### src/rtl/decoder3_8_seq.sv
// decoder3_8_seq: registered 3-to-8 one-hot decoder with a valid/ready input
// handshake. When DECODER3_8_SCAN_EN is defined, the block also has a self-timed
// scan mode. In that mode the one-hot output walks 0..7 and holds each position
// for dwell+1 cycles.
module decoder3_8_seq #(
    parameter int DWELL_W = 4
) (
    input  logic               clk,
    input  logic               rst,
    input  logic               en,
    input  logic               in_valid,
    input  logic [2:0]         in_code,
    output logic               in_ready,
    input  logic               scan,
    input  logic [DWELL_W-1:0] dwell,
    output logic [7:0]         out,
    output logic               out_valid,
    output logic               scan_done
);

`ifdef DECODER3_8_SCAN_EN

    typedef enum logic [1:0] {IDLE, HOLD, SCAN} state_t;

    state_t             state;
    logic [DWELL_W-1:0] dwell_lat;
    logic [DWELL_W-1:0] dwell_cnt;
    logic [2:0]         scan_idx;
    logic               transfer;

    assign in_ready = en && (state != SCAN);
    assign transfer = in_valid && in_ready;

    // Main state machine: disable beats a transfer, and a transfer beats a scan request
    always_ff @(posedge clk or posedge rst) begin
        if (rst) begin
            state     <= IDLE;
            out       <= 8'h00;
            out_valid <= 1'b0;
            scan_done <= 1'b0;
            dwell_lat <= '0;
            dwell_cnt <= '0;
            scan_idx  <= 3'd0;
        end else begin
            scan_done <= 1'b0;
            if (!en) begin
                state     <= IDLE;
                out       <= 8'h00;
                out_valid <= 1'b0;
                dwell_cnt <= '0;
                scan_idx  <= 3'd0;
            end else begin
                case (state)
                    IDLE: begin
                        if (transfer) begin
                            out       <= 8'h01 << in_code;
                            out_valid <= 1'b1;
                            state     <= HOLD;
                        end else if (scan) begin
                            dwell_lat <= dwell;
                            dwell_cnt <= '0;
                            scan_idx  <= 3'd0;
                            out       <= 8'h01;
                            out_valid <= 1'b1;
                            state     <= SCAN;
                        end
                    end
                    HOLD: begin
                        if (transfer) begin
                            out       <= 8'h01 << in_code;
                            out_valid <= 1'b1;
                        end
                    end
                    SCAN: begin
                        if (!scan) begin
                            out       <= 8'h00;
                            out_valid <= 1'b0;
                            dwell_cnt <= '0;
                            scan_idx  <= 3'd0;
                            state     <= IDLE;
                        end else if (dwell_cnt == dwell_lat) begin
                            dwell_cnt <= '0;
                            if (scan_idx == 3'd7) begin
                                out       <= 8'h00;
                                out_valid <= 1'b0;
                                scan_done <= 1'b1;
                                scan_idx  <= 3'd0;
                                state     <= IDLE;
                            end else begin
                                scan_idx <= scan_idx + 3'd1;
                                out      <= 8'h01 << (scan_idx + 3'd1);
                            end
                        end else begin
                            dwell_cnt <= dwell_cnt + 1'b1;
                        end
                    end
                    default: begin
                        state     <= IDLE;
                        out       <= 8'h00;
                        out_valid <= 1'b0;
                    end
                endcase
            end
        end
    end

`else

    typedef enum logic [0:0] {IDLE, HOLD} state_t;

    state_t state;
    logic   transfer;
    logic   scan_inputs_unused;

    assign in_ready           = en;
    assign transfer           = in_valid && in_ready;
    assign scan_done          = 1'b0;
    assign scan_inputs_unused = ^{scan, dwell};

    // Pure handshaked decoder: disable clears, and a transfer loads a new one-hot value
    always_ff @(posedge clk or posedge rst) begin
        if (rst) begin
            state     <= IDLE;
            out       <= 8'h00;
            out_valid <= 1'b0;
        end else if (!en) begin
            state     <= IDLE;
            out       <= 8'h00;
            out_valid <= 1'b0;
        end else if (transfer) begin
            out       <= 8'h01 << in_code;
            out_valid <= 1'b1;
            state     <= HOLD;
        end
    end

`endif

endmodule

### config.mk
export PLATFORM = ihp-sg13g2
export DESIGN_NAME = decoder3_8_seq
export DESIGN_NICKNAME = d
export VERILOG_FILES = /design/src/rtl/decoder3_8_seq.sv
export SDC_FILE = /design/constraint.sdc
export NUM_CORES = 1
export LEC_CHECK = 0
export BUFFER_PORTS_ARGS = -buffer_cell sg13g2_buf_2
export CORE_AREA = 20 20 83 86
export CTS_BUF_LIST = sg13g2_buf_2
export DETAILED_ROUTE_END_ITERATION = 16
export DIE_AREA = 0 0 103 106
export PLACE_DENSITY = 0.37
export SETUP_SLACK_MARGIN = 0.5
export SYNTH_ARGS = -nofsm -noshare
export SYNTH_HDL_FRONTEND = slang
export SYNTH_SLANG_ARGS = --single-unit
export TNS_END_PERCENT = 50
### constraint.sdc
create_clock -name clk -period 1.4 [get_ports clk]
set_input_delay 0.28 -clock clk [delete_from_list [all_inputs] [get_ports clk]]
set_output_delay 0.28 -clock clk [all_outputs]
set_load 0.03 [all_outputs]
==> flow_summary.toml, run 1 <==
[outcome]
outcome = "finished clean"

[clock_tree]
clk_latency_ps = 150
cts_resized = 0
clockRootBuffer = "buf_2"
clkTransAtPathRegs_ps = 60
tritoncts = "built"
postCtsSetupBuffers = 0
clkSinkCount = 9
max-clock-path-buffers = 2
postCtsHoldBufs = 0
cts_buffers = 3
h-tree-depth = 1

[finish]
layout.nets = 82
synthToLayoutAreaGrowth_pct = 20.1
num-fill-cells = 284
fin_cells = 69
drive_gt1_share_pct = 29.0
diodes = 0
multi_input_area_um2 = 299
regArea_um2 = 441

[synth]
yosysSeqAreaShare_pct = 55.0
synth.distinct_cells = 12
syn_area_per_cell_um2 = 16.4
synth_area_um2 = 802
yosys_warnings = 1
ys_ff_latch = 9
synth_top_area_share_pct = 55.0
synth_fp_nets = 61
synth-main-ff-cell = "dfrbpq_1"
synth_area_leaders = "dfrbpq_1, nand2b_1, o21ai_1"
synth_cells = 49
synth_commonest_cells = "nand2b_1, dfrbpq_1, o21ai_1"
yosysTopAreaCell = "dfrbpq_1"
synth_most_common_cell = "nand2b_1"

[floorplan]
start_util_pct = 21.3
core_um2 = 3770
die_width_um = 103
die_h_um = 106
ios = 23
tap_cells = 0
dieArea_um2 = 10900
placementRows = 16

[run]
maxCapViolations = 0

[sta]
post-route-min-period_ps = 794
rsz0062_at_grt = "no"
finalMaxSlewViolations = 0
drv_fanout = 0
setup_violations = 0
fin_setup_tns_ps = 0
hold_viol = 0
skew_ps = 0
period_share_pct = 56.7
fmax_mhz = 1260
relSlewSlack_pct = 92.9
tightest_slew_ps = 177

[global_routing]
grt_first_pass_wirelength_um = 2570
antenna_found_initial = 0
grt_max_degree = 9
grt_pass1_vias = 384
grt_usage_pct = 2.40
globalRouteOverflowTotal = 0

[drt]
antenna_left = 0
first_pass_iters = 2
drt_iter0_drc = 7
via_count = 341
drc = 0
viasPerCell = 4.94
wl_um = 1660
routedWlPerCell_um = 24.1

[setup_path]
critPathLaunchType = "input pin"
critPathKind = "in -> reg"
path_max_fanout = 8
endpoint_kind = "flip-flop"
required_ps = 1450
crit_arrival_ps = 840

[min_path]
hold_class = "in -> reg"

[power_and_ir_drop]
irDropWorstVdd_uv = 1910
leakage_uw = 0.175
power_density_nw_per_um2 = 526

[placement]
port_buffers = 16
place_hpwl_um = 1360
placed_cells = 65
gp_congestion = 0.493
## sequential cells by signal, indices dropped and copies added (netlist names)
signal,count
out,8
out_valid,1
## layer usage
layer | wire length (um) | GRT usage, % | vias to the layer above
Metal5 | 0 | 0 | -
Metal1 | - | - | 196
Metal3 | 838 | 4.34 | 0
Metal2 | 824 | 5.38 | 145
Metal4 | 0 | 0 | 0
## kinds of logic after synthesis
family                 after synthesis  share of synthesized area, %
AND/OR/NAND/NOR                     24                          27.1
AO/OA/AOI/OAI                        9                          10.2
flip-flops                           9                          55.0
buffers and inverters                6                          6.79
other                                1                         0.905
## cells in the final DEF (no fill, tap or decap)
cell,n
inv_1,4
dfrbpq_1,9
nand2_1,3
tielo,1
nand2b_2,1
and2_1,7
o21ai_1,8
or2_1,2
a21oi_1,1
buf_2,19
buf_1,3
nand2b_1,11
## layout make-up
cell class                 instances  share of cell area [%]
tie                                1                   0.753
inverter                           3                    1.69
sequential                         9                    45.8
clock buffer                       3                    2.82
timing repair buffer              19                    17.3
multi-input combinational         33                    31.1
clock inverter                     1                   0.565
## stage by stage
step / worst slack [ps] / cell area, um2 / hold WS (ps) / util [%] / power [uW]
after global placement: 441 / 931 / 306 / 24.7 / 413
after detailed placement: 435 / 931 / 295 / 24.7 / 413
after global routing: 526 / 963 / 285 / 25.5 / 529
after floorplan: 714 / 802 / 359 / - / 394
final: 606 / 963 / 296 / 25.5 / 506
after CTS: 606 / 963 / 291 / 25.5 / 511
## power breakdown
group	switching (uW)	internal (uW)	total (uW)
Clock	55.1	44.7	99.9
Combinational	29.5	21.1	50.6
Sequential	2.13	354	356
## worst paths after layout
path / start / endpoint / slack [ps] / depth (start not counted)
min reg2reg: out[7] / out[7] / 310 / 2
max: in_valid / out[5] / 610 / 5
max in group asynchronous: rst / out[1] / 760 / 3
max reg2reg: out[5] / out[5] / 880 / 3
min in group asynchronous: rst / out_valid / 390 / 2
min: en / out[4] / 300 / 2
## critical path: stages
cell,delay (ps)
buf_2,100
buf_1,140
nand2_1,90
o21ai_1,120
and2_1,110
Note: power is estimated with default switching activity, not from simulation.
==> run 2: changes to the inputs <==
Clock period 1.4 ns to 0.8 ns, I/O delays scaled along.
==> flow_summary.toml, run 2 (same netlist as run 1, synthesis figures left out) <==
[placement]
placed_cells = 66
placed_area_um2 = 1010
gp_congestion = 0.488
port_buffers = 16

[power_and_ir_drop]
power_density_nw_per_um2 = 768
irDropWorstVdd_uv = 5360
leakage_uw = 0.168

[setup_path]
critPathKind = "reg -> out"
slowest_delay_ps = 210
cp_cell_sequence = "buf_8"
required_ps = 640
cp_top_family = "flip-flops"
crit_slowest_cell = "dfrbpq_2"
endpoint_kind = "output port"
crit_arrival_ps = 450
ff2ff_setup_slack_ps = 230
critPathLaunchType = "flip-flop"
critPathBufInv = 1
path_max_fanout = 2

[finish]
top_regs = "out: 8 flops, out_valid: 1 flops"
layout_commonest_cell = "nand2b_1"
layout.nets = 89
regMostFlops = "out"
largest_reg_flops = 8
synthToLayoutAreaGrowth_pct = 51.4
regArea_um2 = 457
design_area_um2 = 1210
final_cell_mix = "nand2b_1, buf_2, buf_8"
multi_input_area_um2 = 307
num-fill-cells = 262
fin_util_pct = 32.2
fin_cells = 76
diodes = 0
drive_gt1_share_pct = 43.4

[drt]
antenna_left = 0
dr_wl_metal4_um = 0
viasPerCell = 4.63
first_pass_iters = 3
drc = 0
wl_metal3_um = 759
routedWlPerCell_um = 22.7
via_count = 352
metal2Wirelength_um = 967
wl_um = 1730
drt_iter0_drc = 29
top_layer_used = "Metal3"

[sta]
finalMaxSlewViolations = 0
tightest_slew_ps = 119
fmax_mhz = 1640
relSlewSlack_pct = 95.3
rsz0062_at_grt = "yes"
hold_viol = 0
skew_ps = 0
period_share_pct = 76.2
hold_slack_ps = 179
setup_violations = 0
post-route-min-period_ps = 610
fin_setup_tns_ps = 0
drv_fanout = 0

[floorplan]
core_um2 = 3770
die_width_um = 103
tap_cells = 0
placementRows = 16
start_util_pct = 21.3
dieArea_um2 = 10900
ios = 23
die_h_um = 106

[clock_tree]
clkTransAtPathRegs_ps = 60
postCtsHoldBufs = 0
max-clock-path-buffers = 2
clockRootBuffer = "buf_2"
clkSinkCount = 9
tritoncts = "built"
cts_buffers = 3
h-tree-depth = 1
clk_latency_ps = 160

[min_path]
hold_class = "in -> reg"

[global_routing]
grt_first_pass_wirelength_um = 2710
antenna_found_initial = 0
globalRouteOverflowTotal = 0
grt_max_degree = 9
grt_pass1_vias = 410
grt_usage_pct = 2.50

[outcome]
outcome = "finished clean"

[run]
maxCapViolations = 0
-- run 2: cell types whose count changed in the layout (fill, tap and decap cells not counted), sizes merged --
cell | previous run | this run
buf | 22 | 29
-- run 2: cell type report --
type | count | share of cell area (%)
clock buffers | 3 | 2.24
clock inverters | 1 | 0.448
inverters | 3 | 3.74
multi-input cells | 33 | 25.3
flip-flops and latches | 9 | 37.7
tie cells | 1 | 0.598
repair buffers | 26 | 30.0
-- run 2: per-layer routing --
metal / global-route usage [%] / vias up
Metal1: - / 211
Metal2: 6.16 / 141
Metal3: 4.15 / 0
Metal4: 0 / 0
Metal5: 0 / -
-- run 2: path summary, 6_finish.rpt --
path | start | end | depth (start not counted)
setup / recovery | out_valid | out_valid | 1
min in group asynchronous | rst | out[5] | 2
hold reg to reg | out_valid | out_valid | 2
max in group asynchronous | rst | out[2] | 3
setup reg to reg | out[4] | out[4] | 4
hold / removal | en | out_valid | 3
-- run 2: timing repair --
action	in CTS	in global routing
pin swaps	0	1
setup buffers	6	0
resized for setup	18	0
endpoints found under the setup margin	22	22
-- run 2: stage by stage --
| stage | total power, uW | setup WS [ps] |
|---|---|---|
| final | 932 | 190 |
| after global placement | 742 | 74.3 |
| after detailed placement | 742 | 82.9 |
| after floorplan | 703 | 260 |
| after CTS | 940 | 180 |
| after global routing | 972 | 155 |
-- run 2: power by group --
group / switching (uW) / internal [uW]
Sequential: 6.20 / 624
Combinational: 58.2 / 62.6
Clock: 102 / 78.4
